[src/rtl/posit_mul_arbiter_if.sv]
// Requester-side and multiplier-side bus of the shared posit multiplier arbiter.
// The arbiter connects through the slave modport; the environment (requesters
// plus multiplier) uses the master modport.
interface posit_mul_arbiter_if #(
    parameter int NREQ = 4
);
    logic [NREQ-1:0]    req_valid;
    logic [NREQ*32-1:0] req_a;
    logic [NREQ*32-1:0] req_b;
    logic [NREQ-1:0]    req_ready;
    logic [NREQ-1:0]    rsp_valid;
    logic [31:0]        rsp_result;
    logic               rsp_err;
    logic               mul_start;
    logic [31:0]        mul_a;
    logic [31:0]        mul_b;
    logic [31:0]        mul_result;
    logic               mul_done;
    logic               busy;

    modport slave (
        input  req_valid, req_a, req_b, mul_result, mul_done,
        output req_ready, rsp_valid, rsp_result, rsp_err,
               mul_start, mul_a, mul_b, busy
    );

    modport master (
        output req_valid, req_a, req_b, mul_result, mul_done,
        input  req_ready, rsp_valid, rsp_result, rsp_err,
               mul_start, mul_a, mul_b, busy
    );
endinterface

[src/rtl/posit_mul_arbiter.sv]
// Round-robin arbiter sharing one posit multiplier among NREQ requesters,
// with a watchdog that answers NaR plus an error flag if the multiplier hangs.
//
//  state   | meaning
//  --------+-------------------------------------------------------------
//  S_IDLE  | searching for a requester from r_ptr upward; grant is combinational
//  S_ISSUE | operands latched, mul_start high for this single cycle
//  S_WAIT  | waiting for a rising edge of mul_done or watchdog expiry
//  S_RESP  | rsp_valid pulse to the owner, pointer moves past the owner
module posit_mul_arbiter #(
    parameter int NREQ    = 4,
    parameter int TIMEOUT = 256
) (
    input  logic                clk,
    input  logic                rst,
    posit_mul_arbiter_if.slave  io_bus
);
    localparam int PTR_W = (NREQ > 1) ? $clog2(NREQ) : 1;
    localparam int TMR_W = $clog2(TIMEOUT);

    typedef enum logic [1:0] {
        S_IDLE  = 2'd0,
        S_ISSUE = 2'd1,
        S_WAIT  = 2'd2,
        S_RESP  = 2'd3
    } state_t;

    state_t             r_state;
    logic [PTR_W-1:0]   r_ptr;
    logic [PTR_W-1:0]   r_owner;
    logic [TMR_W-1:0]   r_timer;
    logic               r_done_q;
    logic [31:0]        r_mul_a;
    logic [31:0]        r_mul_b;
    logic [31:0]        r_rsp_result;
    logic               r_rsp_err;
    logic               r_mul_start;
    logic [NREQ-1:0]    r_rsp_valid;
    logic               r_busy;

    logic [PTR_W-1:0]   w_winner;
    logic [PTR_W-1:0]   w_cand;
    logic               w_any_valid;
    logic               w_done_evt;
    logic [PTR_W-1:0]   w_ptr_next;
    logic [NREQ-1:0]    w_owner_onehot;

    localparam logic [NREQ-1:0] ONE = {{(NREQ-1){1'b0}}, 1'b1};

    // Round-robin search: first valid requester at or after the pointer.
    always_comb begin
        w_winner    = r_ptr;
        w_cand      = '0;
        w_any_valid = 1'b0;
        for (int k = 0; k < NREQ; k++) begin
            w_cand = PTR_W'((int'(r_ptr) + k) % NREQ);
            if (!w_any_valid && io_bus.req_valid[w_cand]) begin
                w_any_valid = 1'b1;
                w_winner    = w_cand;
            end
        end
    end

    // A done level left over from an earlier op must not count, only a fresh rise.
    assign w_done_evt     = io_bus.mul_done & ~r_done_q;
    assign w_ptr_next     = (r_owner == PTR_W'(NREQ - 1)) ? '0 : r_owner + 1'b1;
    assign w_owner_onehot = ONE << r_owner;

    assign io_bus.req_ready  = (r_state == S_IDLE && w_any_valid) ? (ONE << w_winner) : '0;
    assign io_bus.rsp_valid  = r_rsp_valid;
    assign io_bus.rsp_result = r_rsp_result;
    assign io_bus.rsp_err    = r_rsp_err;
    assign io_bus.mul_start  = r_mul_start;
    assign io_bus.mul_a      = r_mul_a;
    assign io_bus.mul_b      = r_mul_b;
    assign io_bus.busy       = r_busy;

    // Sequencer: grant, issue, wait with watchdog, respond; outputs registered alongside.
    always_ff @(posedge clk or posedge rst) begin
        if (rst) begin
            r_state      <= S_IDLE;
            r_ptr        <= '0;
            r_owner      <= '0;
            r_timer      <= '0;
            r_done_q     <= 1'b0;
            r_mul_a      <= '0;
            r_mul_b      <= '0;
            r_rsp_result <= '0;
            r_rsp_err    <= 1'b0;
            r_mul_start  <= 1'b0;
            r_rsp_valid  <= '0;
            r_busy       <= 1'b0;
        end else begin
            r_done_q <= io_bus.mul_done;
            case (r_state)
                S_IDLE: begin
                    if (w_any_valid) begin
                        r_mul_a     <= io_bus.req_a[32*w_winner +: 32];
                        r_mul_b     <= io_bus.req_b[32*w_winner +: 32];
                        r_owner     <= w_winner;
                        r_mul_start <= 1'b1;
                        r_busy      <= 1'b1;
                        r_state     <= S_ISSUE;
                    end
                end
                S_ISSUE: begin
                    r_mul_start <= 1'b0;
                    r_timer     <= '0;
                    r_state     <= S_WAIT;
                end
                S_WAIT: begin
                    r_timer <= r_timer + 1'b1;
                    if (w_done_evt) begin
                        r_rsp_result <= io_bus.mul_result;
                        r_rsp_err    <= 1'b0;
                        r_rsp_valid  <= w_owner_onehot;
                        r_state      <= S_RESP;
                    end else if (r_timer == TMR_W'(TIMEOUT - 1)) begin
                        r_rsp_result <= 32'h8000_0000;
                        r_rsp_err    <= 1'b1;
                        r_rsp_valid  <= w_owner_onehot;
                        r_state      <= S_RESP;
                    end
                end
                S_RESP: begin
                    r_rsp_valid <= '0;
                    r_busy      <= 1'b0;
                    r_ptr       <= w_ptr_next;
                    r_state     <= S_IDLE;
                end
                default: begin
                    r_state <= S_IDLE;
                end
            endcase
        end
    end
endmodule

[src/flat_wrapper.sv]
// flat-port wrapper written by rule: the top's interface ports become plain ports
module posit_mul_arbiter_flat 
#(
    parameter int NREQ    = 4,
    parameter int TIMEOUT = 256
)
  (clk, rst, io_bus_req_valid, io_bus_req_a, io_bus_req_b, io_bus_mul_result, io_bus_mul_done, io_bus_req_ready, io_bus_rsp_valid, io_bus_rsp_result, io_bus_rsp_err, io_bus_mul_start, io_bus_mul_a, io_bus_mul_b, io_bus_busy);
  posit_mul_arbiter_if #(.NREQ(NREQ)) io_bus_i ();
  input  logic clk;
  input  logic rst;
  input wire logic [$bits(io_bus_i.req_valid)-1:0] io_bus_req_valid;
  input wire logic [$bits(io_bus_i.req_a)-1:0] io_bus_req_a;
  input wire logic [$bits(io_bus_i.req_b)-1:0] io_bus_req_b;
  input wire logic [$bits(io_bus_i.mul_result)-1:0] io_bus_mul_result;
  input wire logic [$bits(io_bus_i.mul_done)-1:0] io_bus_mul_done;
  output wire logic [$bits(io_bus_i.req_ready)-1:0] io_bus_req_ready;
  output wire logic [$bits(io_bus_i.rsp_valid)-1:0] io_bus_rsp_valid;
  output wire logic [$bits(io_bus_i.rsp_result)-1:0] io_bus_rsp_result;
  output wire logic [$bits(io_bus_i.rsp_err)-1:0] io_bus_rsp_err;
  output wire logic [$bits(io_bus_i.mul_start)-1:0] io_bus_mul_start;
  output wire logic [$bits(io_bus_i.mul_a)-1:0] io_bus_mul_a;
  output wire logic [$bits(io_bus_i.mul_b)-1:0] io_bus_mul_b;
  output wire logic [$bits(io_bus_i.busy)-1:0] io_bus_busy;
  assign io_bus_i.req_valid = io_bus_req_valid;
  assign io_bus_i.req_a = io_bus_req_a;
  assign io_bus_i.req_b = io_bus_req_b;
  assign io_bus_i.mul_result = io_bus_mul_result;
  assign io_bus_i.mul_done = io_bus_mul_done;
  assign io_bus_req_ready = io_bus_i.req_ready;
  assign io_bus_rsp_valid = io_bus_i.rsp_valid;
  assign io_bus_rsp_result = io_bus_i.rsp_result;
  assign io_bus_rsp_err = io_bus_i.rsp_err;
  assign io_bus_mul_start = io_bus_i.mul_start;
  assign io_bus_mul_a = io_bus_i.mul_a;
  assign io_bus_mul_b = io_bus_i.mul_b;
  assign io_bus_busy = io_bus_i.busy;
  posit_mul_arbiter #(.NREQ(NREQ), .TIMEOUT(TIMEOUT)) u_core (.clk(clk), .rst(rst), .io_bus(io_bus_i));
endmodule
[config.mk]
export PLATFORM = ihp-sg13g2
export DESIGN_NAME = posit_mul_arbiter_flat
export DESIGN_NICKNAME = d
export VERILOG_FILES = /design/src/rtl/posit_mul_arbiter_if.sv /design/src/rtl/posit_mul_arbiter.sv /design/src/flat_wrapper.sv
export SDC_FILE = /design/constraint.sdc
export NUM_CORES = 1
export LEC_CHECK = 0
export BUFFER_PORTS_ARGS = -buffer_cell sg13g2_buf_1
export CORE_MARGIN = 18
export CORE_UTILIZATION = 54
export DETAILED_ROUTE_END_ITERATION = 8
export PLACE_DENSITY_LB_ADDON = 0.12
export SETUP_SLACK_MARGIN = 0.3
export SYNTH_ARGS = -nofsm -noshare
export SYNTH_HDL_FRONTEND = slang
export SYNTH_SLANG_ARGS = --single-unit
[constraint.sdc]
create_clock -name clk -period 4.1 [get_ports clk]
set_input_delay 0.82 -clock clk [delete_from_list [all_inputs] [get_ports clk]]
set_output_delay 0.82 -clock clk [all_outputs]
set_load 0.005 [all_outputs]
==> results.cfg, run 1 <==
[setup_path]
reg2reg_to = u_core.io_bus.mul_a[31]$_DFFE_PP0P_
worst_path_max_delay_cell = o21ai_1
critPathCaptureType = output port
crit_chain = buf_1, buf_1, nor2b_1, a221oi_1, o21ai_1, and2_1, buf_1
max_stage_delay_ns = 0.40
critPathMaxFanout = 8
r2r_start = u_core.r_ptr[0]$_DFFE_PP0P_
cp_common_cell = buf_1
worst-r2r-cell-count = 10
endpoint = io_bus_req_ready[3]
r2r_setup_slack_ns = 2.05
worstSetupStartpoint = io_bus_req_valid[3]
cp.arrival_ns = 2.00
cp.required_ns = 3.28
startpoint_type = input port
critPathKind = input port to output port

[drt]
drt_iter0_drc = 738
wirelength_metal2_um = 20300
wl_per_cell_um = 29.4
wl_um = 43000
wl_metal4_um = 2850
metal3_wirelength_um = 19900
route.detailed.drc = 0
num_vias = 9050
antenna_left = 0
drt_pass1_iterations = 5
via_per_inst = 6.19

[cells_and_area]
post_route_cells_drive_above_1_share_pct = 3.83
fin_nets = 1748
fillers = 1336
area_growth_pct = 29.2
n_antenna_cell = 0
fin_area_um2 = 18600

[sta]
fin_setup_tns_ns = 0
worst_pin_slew_ns = 0.459
rsz0062_at_grt = no
final_hold_viol_count = 0
timing.max_slew.rel_slack_pct = 81.7
period_needed_ns = 2.82
drv_fanout = 1
setup_viol = 0
fmax_ghz = 0.354
slew_viol_final = 0
fin_skew_ns = 0.00916
min_period_over_period_pct = 68.9

[outcome]
status = finished with violations
violations = fanout limit

[synthesis]
synth_xor_area_share_pct = 0.101
yosys.area.top_type_share_pct = 40.1
synthMuxAreaShare_pct = 4.27
synth_top_area_cell = dfrbpq_1
syn_nets = 1266
yosysSeqAreaShare_pct = 40.1
syn_inst = 971
synth.area.top_cells = dfrbpq_1 40%, a221oi_1 9.9%, a22oi_1 5.0%, nand3_1 4.5%, mux2_1 4.3%
synth_comb_area_leader = compound AO/OA/AOI/OAI gates
synth.most_common_cell = dfrbpq_1
syn_area_per_cell_um2 = 14.9
netlist_top_cells_count = 118 x dfrbpq_1, 107 x inv_1, 98 x a221oi_1
ys_ff_latch = 118
synth.cell_area_um2 = 14400
synth.distinct_cells = 30
ys.flop_type = dfrbpq_1
synth_compound_area_share_pct = 23.8
yosys.area_share.simple_pct = 18.7
ys_warn_count = 1

[grt]
grt_pass1_wl_um = 63100
grt_pass1_vias = 9145
metal4_usage_pct = 0.837
track_usage_pct = 14.0
grt_remaining_overflow = 0
grt_util_metal2_pct = 33.5
busiest_layer = Metal2
grt_max_degree = 17
antenna_found_initial = 0
grtUsagemetal3_pct = 22.8

[cts]
cts_tree = built
numCtsBuffers = 49
root_buffer = buf_8
clock-sinks = 118
hold_buffers = 0
cts_buffer_depth = 3
clock_latency_ns = 0.37
cts_resized = 0
postCtsSetupRepairBufs = 0
clk_pin_slew_ns = 0.02
h-tree-depth = 5

[placement]
portBuffers = 401
place_area_um2 = 17100
dpl.hpwl_um = 35400
gp_congestion = 0.669

[floorplanning]
core_area_um2 = 26500
die_area_um2 = 39800
start_util_pct = 54.4
nWellTaps = 0
row_count = 43
ios = 402
die_w_um = 199
die_y_um = 199

[pwr]
leakagePower_nw = 605
internal_power_mw = 4.33
seqPwrFrac_pct = 40.0
combinationalPowerShare_pct = 33.9
p_switching_mw = 1.88
powerDensity_nw_per_um2 = 333
switching_share_pct = 30.3
clkPwrFrac_pct = 26.2
peakVddDrop_uv = 9770

[worst_hold_path]
hold_class = register to register
min_from = u_core.io_bus.rsp_valid[3]$_DFFE_PP0P_

[flow_run]
drv_cap = 0
area by class of cell:
cell class	count	area, um^2	share of cell area [%]
sequential	118	5780	31.0
clock buffer	49	1500	8.07
timing repair buffer	543	3940	21.1
inverter	107	582	3.12
clock inverter	10	54.4	0.292
multi-input combinational	634	6780	36.4
placed cells by master, fill, tap and decap left out, types with 6 or more instances in the layout:
| cell type | count |
|---|---|
| a21o_1 | 37 |
| nand3_1 | 71 |
| a22oi_1 | 67 |
| buf_1 | 543 |
| o21ai_1 | 51 |
| dfrbpq_1 | 118 |
| nand2_1 | 85 |
| nor2b_1 | 38 |
| a221oi_1 | 98 |
| nand4_1 | 33 |
| mux2_1 | 34 |
| inv_1 | 117 |
| nand2b_1 | 12 |
| buf_8 | 33 |
| nor3_1 | 6 |
| buf_16 | 16 |
| and2_1 | 40 |
| nor2_1 | 12 |
| a21oi_1 | 38 |
per-stage QoR:
step                      std cells  setup slack (ns)  hold slack [ns]  power (mW)  util, %
final                          1461              1.28            0.288        6.21     70.3
after global routing           1461              1.16            0.302        6.56     70.3
after CTS                      1461              1.30            0.291        6.22     70.3
after detailed placement       1402              1.31            0.275        4.57     64.4
after global placement         1402              1.33            0.273        4.53     64.4
after floorplan                 971              1.05            0.268        3.96        -
routing by layer:
metal | up-vias | part of all wire [%]
Metal5 | - | 0
Metal4 | 0 | 6.6
Metal3 | 342 | 46
Metal2 | 4149 | 47
Metal1 | 4559 | -
sequential cells by signal, summed over array words and instances, names as in the netlist:
signal	count
u_core.r_ptr	2
u_core.io_bus.rsp_result	32
u_core.io_bus.mul_start	1
u_core.io_bus.busy	1
u_core.io_bus.mul_b	32
u_core.io_bus.rsp_valid	4
u_core.io_bus.mul_a	32
u_core.r_timer	8
u_core.io_bus.rsp_err	1
u_core.r_done_q	1
u_core.r_owner	2
u_core.r_state	2
worst min path at each step:
stage                                               to  slack [ns]  cells past startpoint
2_1_floorplan   u_core.io_bus.rsp_valid[3]$_DFFE_PP0P_        0.27                      2
3_3_place_gp         u_core.io_bus.rsp_err$_DFFE_PP0P_        0.27                      2
3_5_place_dp         u_core.io_bus.rsp_err$_DFFE_PP0P_        0.27                      2
4_1_cts         u_core.io_bus.rsp_valid[3]$_DFFE_PP0P_        0.29                      2
5_1_grt        u_core.io_bus.rsp_result[1]$_DFFE_PP0P_        0.30                      2
6_report        u_core.io_bus.rsp_valid[3]$_DFFE_PP0P_        0.29                      2
worst max-delay path, delay by kind of cell:
kind,cells,cell delay [ns]
compound gates,2,0.48
buf+inv,3,0.39
simple gates,2,0.32
power groups by stage:
stage	combinational, mW	sequential (mW)	clock, mW
after floorplan	1.49	2.47	0
after global placement	2.05	2.48	0
after detailed placement	2.09	2.49	0
after CTS	2.10	2.48	1.64
after global routing	2.34	2.52	1.70
final	2.10	2.48	1.63
kinds of logic (layout without fill, tap and decap cells):
family	Yosys count	count (layout)
buf+inv	219	709
mux	34	34
simple gates	307	307
flops	118	118
compound gates	292	292
xor+xnor	1	1
(Power assumes the default switching activity.)
==> run 2, diff against run 1 <==
--- a/config.mk
+++ b/config.mk
@@ -7,7 +7,7 @@
 export LEC_CHECK = 0
 export BUFFER_PORTS_ARGS = -buffer_cell sg13g2_buf_1
 export CORE_MARGIN = 18
-export CORE_UTILIZATION = 54
+export CORE_UTILIZATION = 50
 export DETAILED_ROUTE_END_ITERATION = 8
 export PLACE_DENSITY_LB_ADDON = 0.12
 export SETUP_SLACK_MARGIN = 0.3
==> constraint.sdc (replaced) <==
create_clock -name clk -period 2.8 [get_ports clk]
set_input_delay 0.56 -clock clk [delete_from_list [all_inputs] [get_ports clk]]
set_output_delay 0.56 -clock clk [all_outputs]
set_load 0.005 [all_outputs]
==> results.cfg, run 2 (synthesis results as in run 1) <==
[sta]
setup_viol = 0
fin_setup_tns_ns = 0
slew_viol_final = 0
whs_ns = 0.285
period_needed_ns = 2.31
fin_skew_ns = 0.0131
drv_fanout = 1
fmax_ghz = 0.432
worst_pin_slew_ns = 0.640
final_hold_viol_count = 0
timing.max_slew.rel_slack_pct = 74.5
setup_slack_ns = 0.486
min_period_over_period_pct = 82.6
rsz0062_at_grt = no

[grt]
grt_max_degree = 17
antenna_found_initial = 0
grt_remaining_overflow = 0
grt_pass1_wl_um = 64000
track_usage_pct = 13.4
grt_pass1_vias = 9055

[setup_path]
critPathCaptureType = output port
cp.arrival_ns = 1.75
cp_top_family = buffers and inverters
cp.required_ns = 2.24
max_stage_delay_ns = 0.22
crit_chain = buf_1, buf_1, nand2b_1, a21o_1, and3_2, buf_1, nor3_2, buf_1
r2r_setup_slack_ns = 0.73
reg2reg_to = u_core.io_bus.mul_b[1]$_DFFE_PP0P_
worst_path_max_delay_cell = a21o_1
r2r_start = u_core.r_ptr[0]$_DFFE_PP0P_
critPathKind = input port to output port
critPathMaxFanout = 8
crit_buf_inv = 4
cp_common_cell = buf_1
startpoint_type = input port
worst-r2r-cell-count = 9

[worst_hold_path]
hold_depth = 2
min_from = u_core.io_bus.rsp_valid[3]$_DFFE_PP0P_
hold_end = u_core.io_bus.rsp_valid[3]$_DFFE_PP0P_
hold_class = register to register

[drt]
wl_um = 44000
via_per_inst = 6.09
wl_metal4_um = 1820
top_layer = Metal5
antenna_left = 0
drt_iter0_drc = 644
wl_per_cell_um = 29.8
metal3_wirelength_um = 20900
num_vias = 8977
wirelength_metal2_um = 21200
route.detailed.drc = 0
drt_pass1_iterations = 4

[cts]
postCtsSetupRepairBufs = 0
clock-sinks = 118
cts_buffer_depth = 3
cts_tree = built
clk_pin_slew_ns = 0.02
numCtsBuffers = 49
h-tree-depth = 5
clock_latency_ns = 0.37
root_buffer = buf_8
hold_buffers = 0

[cells_and_area]
final_common_cell = buf_1
fillers = 1470
post_route_cells_drive_above_1_share_pct = 4.34
most-common-layout-cells = 550 x buf_1, 118 x dfrbpq_1, 116 x inv_1
fin_cells = 1474
n_antenna_cell = 0
final_util_pct = 66.6
area_growth_pct = 30.0
fin_nets = 1761

[floorplanning]
nWellTaps = 0
die_w_um = 206
start_util_pct = 51.2
core_area_um2 = 28200
ios = 402
die_area_um2 = 42400
row_count = 44
die_y_um = 206

[placement]
dpl.hpwl_um = 36500
gp_congestion = 0.640
dp_cells = 1415
dpl_worst_slack_ns = 0.358
portBuffers = 401

[pwr]
powerDensity_nw_per_um2 = 489
leakagePower_nw = 700
peakVddDrop_uv = 14100

[outcome]
violations = fanout limit
status = finished with violations

[flow_run]
drv_cap = 0
[run 2: cell types whose count changed in the layout (fill, tap and decap cells not counted), sizes merged]
cell,delta
buf,+13
[run 2: worst register-to-register path, stage delays in order, from the launching register on]
cell and delay (ns):
dfrbpq_1 0.19, buf_1 0.15, nand2b_2 0.15, a21o_1 0.20, and3_2 0.20, buf_1 0.23, buf_1 0.25, buf_1 0.27
mux2_1 0.21, a22oi_1 0.08
[run 2: area by class of cell]
class,instances,area [um^2],area share [%]
clock buffer,49,1500,8.02
clock inverter,10,54.4,0.290
inverter,107,584,3.11
multi-input combinational,634,6790,36.2
sequential,118,5780,30.8
timing repair buffer,556,4050,21.6
[run 2: repair_timing]
item,CTS,global route
hold endpoints to repair,0,0
endpoints found under the setup margin,0,1
gates resized for setup,0,1
[run 2: where the power goes]
group / switching (mW) / internal [mW]
sequential: 0.261 / 3.36
clock: 0.676 / 1.70
combinational: 1.86 / 1.30
total: 2.80 / 6.36
[run 2: worst max-delay path by stage]
stage / cells after the start / to / startpoint / slack [ns]
2_1_floorplan: 10 / io_bus_req_ready[1] / io_bus_req_valid[0] / 0.84
3_3_place_gp: 10 / u_core.io_bus.mul_a[27]$_DFFE_PP0P_ / io_bus_req_valid[1] / 0.41
3_5_place_dp: 10 / u_core.io_bus.mul_b[1]$_DFFE_PP0P_ / io_bus_req_valid[1] / 0.36
4_1_cts: 8 / io_bus_req_ready[0] / io_bus_req_valid[0] / 0.44
5_1_grt: 8 / io_bus_req_ready[0] / io_bus_req_valid[0] / 0.38
6_report: 8 / io_bus_req_ready[0] / io_bus_req_valid[0] / 0.49
[run 2: routing by layer]
metal	up-vias	track usage [%]
Metal1	4580	-
Metal2	4128	31.7
Metal3	267	22.5
Metal4	2	0.210
Metal5	-	0
[run 2: metrics by stage]
step | power, mW | cell area [um^2]
2_1_floorplan | 5.79 | 14400
3_3_place_gp | 6.71 | 17200
3_5_place_dp | 6.77 | 17200
4_1_cts | 9.18 | 18800
5_1_grt | 9.68 | 18800
6_report | 9.17 | 18800
==> run 3, diff against run 2 <==
==> constraint.sdc (replaced) <==
create_clock -name clk -period 2.2 [get_ports clk]
set_input_delay 0.44 -clock clk [delete_from_list [all_inputs] [get_ports clk]]
set_output_delay 0.44 -clock clk [all_outputs]
set_load 0.005 [all_outputs]
==> results.cfg, run 3 (synthesis results as in run 1) <==
[cells_and_area]
post_route_cells_drive_above_1_share_pct = 5.05
area_growth_pct = 32.0
final_util_pct = 67.6
final_common_cell = buf_1
most-common-layout-cells = 574 x buf_1, 117 x dfrbpq_1, 116 x inv_1
n_antenna_cell = 0
fin_nets = 1793

[floorplanning]
die_area_um2 = 42400
die_y_um = 206
core_area_um2 = 28200
ios = 402
die_w_um = 206
nWellTaps = 0
start_util_pct = 51.2
row_count = 44

[cts]
clk_pin_slew_ns = 0.02
cts_tree = built
clock_latency_ns = 0.37
cts_buffer_depth = 3
root_buffer = buf_8
h-tree-depth = 5
numCtsBuffers = 49
clock-sinks = 118
hold_buffers = 0

[drt]
wl_metal4_um = 2230
drt_pass1_iterations = 5
num_vias = 9246
route.detailed.drc = 0
drt_iter0_drc = 735
wl_per_cell_um = 29.7
wl_um = 44800
metal3_wirelength_um = 20900
antenna_left = 0
via_per_inst = 6.14
wirelength_metal2_um = 21600

[placement]
gp_congestion = 0.639
dpl.hpwl_um = 36800
portBuffers = 401

[outcome]
status = finished with violations
violations = fanout limit

[sta]
whs_ns = 0.173
timing.max_slew.rel_slack_pct = 87.9
setup_viol = 0
slew_viol_final = 0
worst_pin_slew_ns = 0.304
final_hold_viol_count = 0
rsz0062_at_grt = no
fmax_ghz = 0.549
fin_setup_tns_ns = 0
min_period_over_period_pct = 82.7
period_needed_ns = 1.82
drv_fanout = 1
fin_skew_ns = 0.00929

[grt]
grt_pass1_vias = 9266
track_usage_pct = 13.6
grt_remaining_overflow = 0
grt_max_degree = 17
grt_pass1_wl_um = 65300
antenna_found_initial = 0

[setup_path]
cp.arrival_ns = 1.38
critPathCaptureType = output port
critPathMaxFanout = 8
startpoint_type = input port
critPathKind = input port to output port
cp.required_ns = 1.76

[worst_hold_path]
hold_class = input port to register

[pwr]
leakagePower_nw = 685
power_mw = 11.8
powerDensity_nw_per_um2 = 620
peakVddDrop_uv = 21200

[flow_run]
drv_cap = 0
## run 3: cell count changes in the layout (fill, tap and decap cells not counted), moves of 2 or more
cell / delta
buf_1: +24
buf_2: +5
buf_4: +2
nand2_1: -2
nand2_2: +2
## run 3: repair_timing
action | in CTS | in global routing
resized for setup | 2 | 10
setup buffers | 4 | 9
setup endpoints to repair | 2 | 4
pin swaps | 4 | 6
## run 3: metrics by stage
stage / instances / setup slack [ns] / instance area (um^2)
6_report: 1506 / 0.380 / 19000
5_1_grt: 1506 / 0.294 / 19000
4_1_cts: 1497 / 0.290 / 18900
3_5_place_dp: 1434 / 0.241 / 17300
3_3_place_gp: 1434 / 0.280 / 17300
2_1_floorplan: 971 / 0.485 / 14400
## run 3: report_power, final
group          switching [mW]  internal, mW
logic                    2.39          1.74
clock network           0.889          2.17
registers               0.342          4.28
total                    3.62          8.18
## run 3: path summary, 6_finish.rpt
path | from | to | slack [ns] | cells after the start
max | io_bus_req_valid[2] | io_bus_req_ready[3] | 0.38 | 7
min | io_bus_mul_done | u_core.r_done_q$_DFF_PP0_ | 0.17 | 1
max reg2reg | u_core.r_ptr[1]$_DFFE_PP0P_ | u_core.io_bus.mul_b[2]$_DFFE_PP0P_ | 0.50 | 11
min reg2reg | u_core.io_bus.rsp_err$_DFFE_PP0P_ | u_core.io_bus.rsp_err$_DFFE_PP0P_ | 0.28 | 2
max in group asynchronous | rst | u_core.io_bus.rsp_result[13]$_DFFE_PP0P_ | 1.24 | 5
min in group asynchronous | rst | u_core.io_bus.rsp_result[22]$_DFFE_PP0P_ | 0.46 | 3
## run 3: cell type report
cell class,instances,area (um^2)
timing repair buffer,588,4320
sequential,118,5780
fill,1458,9130
clock buffer,49,1500
inverter,107,584
multi-input combinational,634,6800
clock inverter,10,54.4
## run 3: critical path, cell delays in order
cell	delay [ns]
buf_1	0.06
buf_1	0.18
nor2_2	0.11
a21oi_2	0.11
and2_1	0.22
and2_1	0.15
buf_1	0.11
## run 3: per-layer routing
layer	global-route usage (%)	share of wire [%]
Metal3	22.4	47
Metal5	0	0
Metal2	32.8	48
Metal4	0.358	5.0
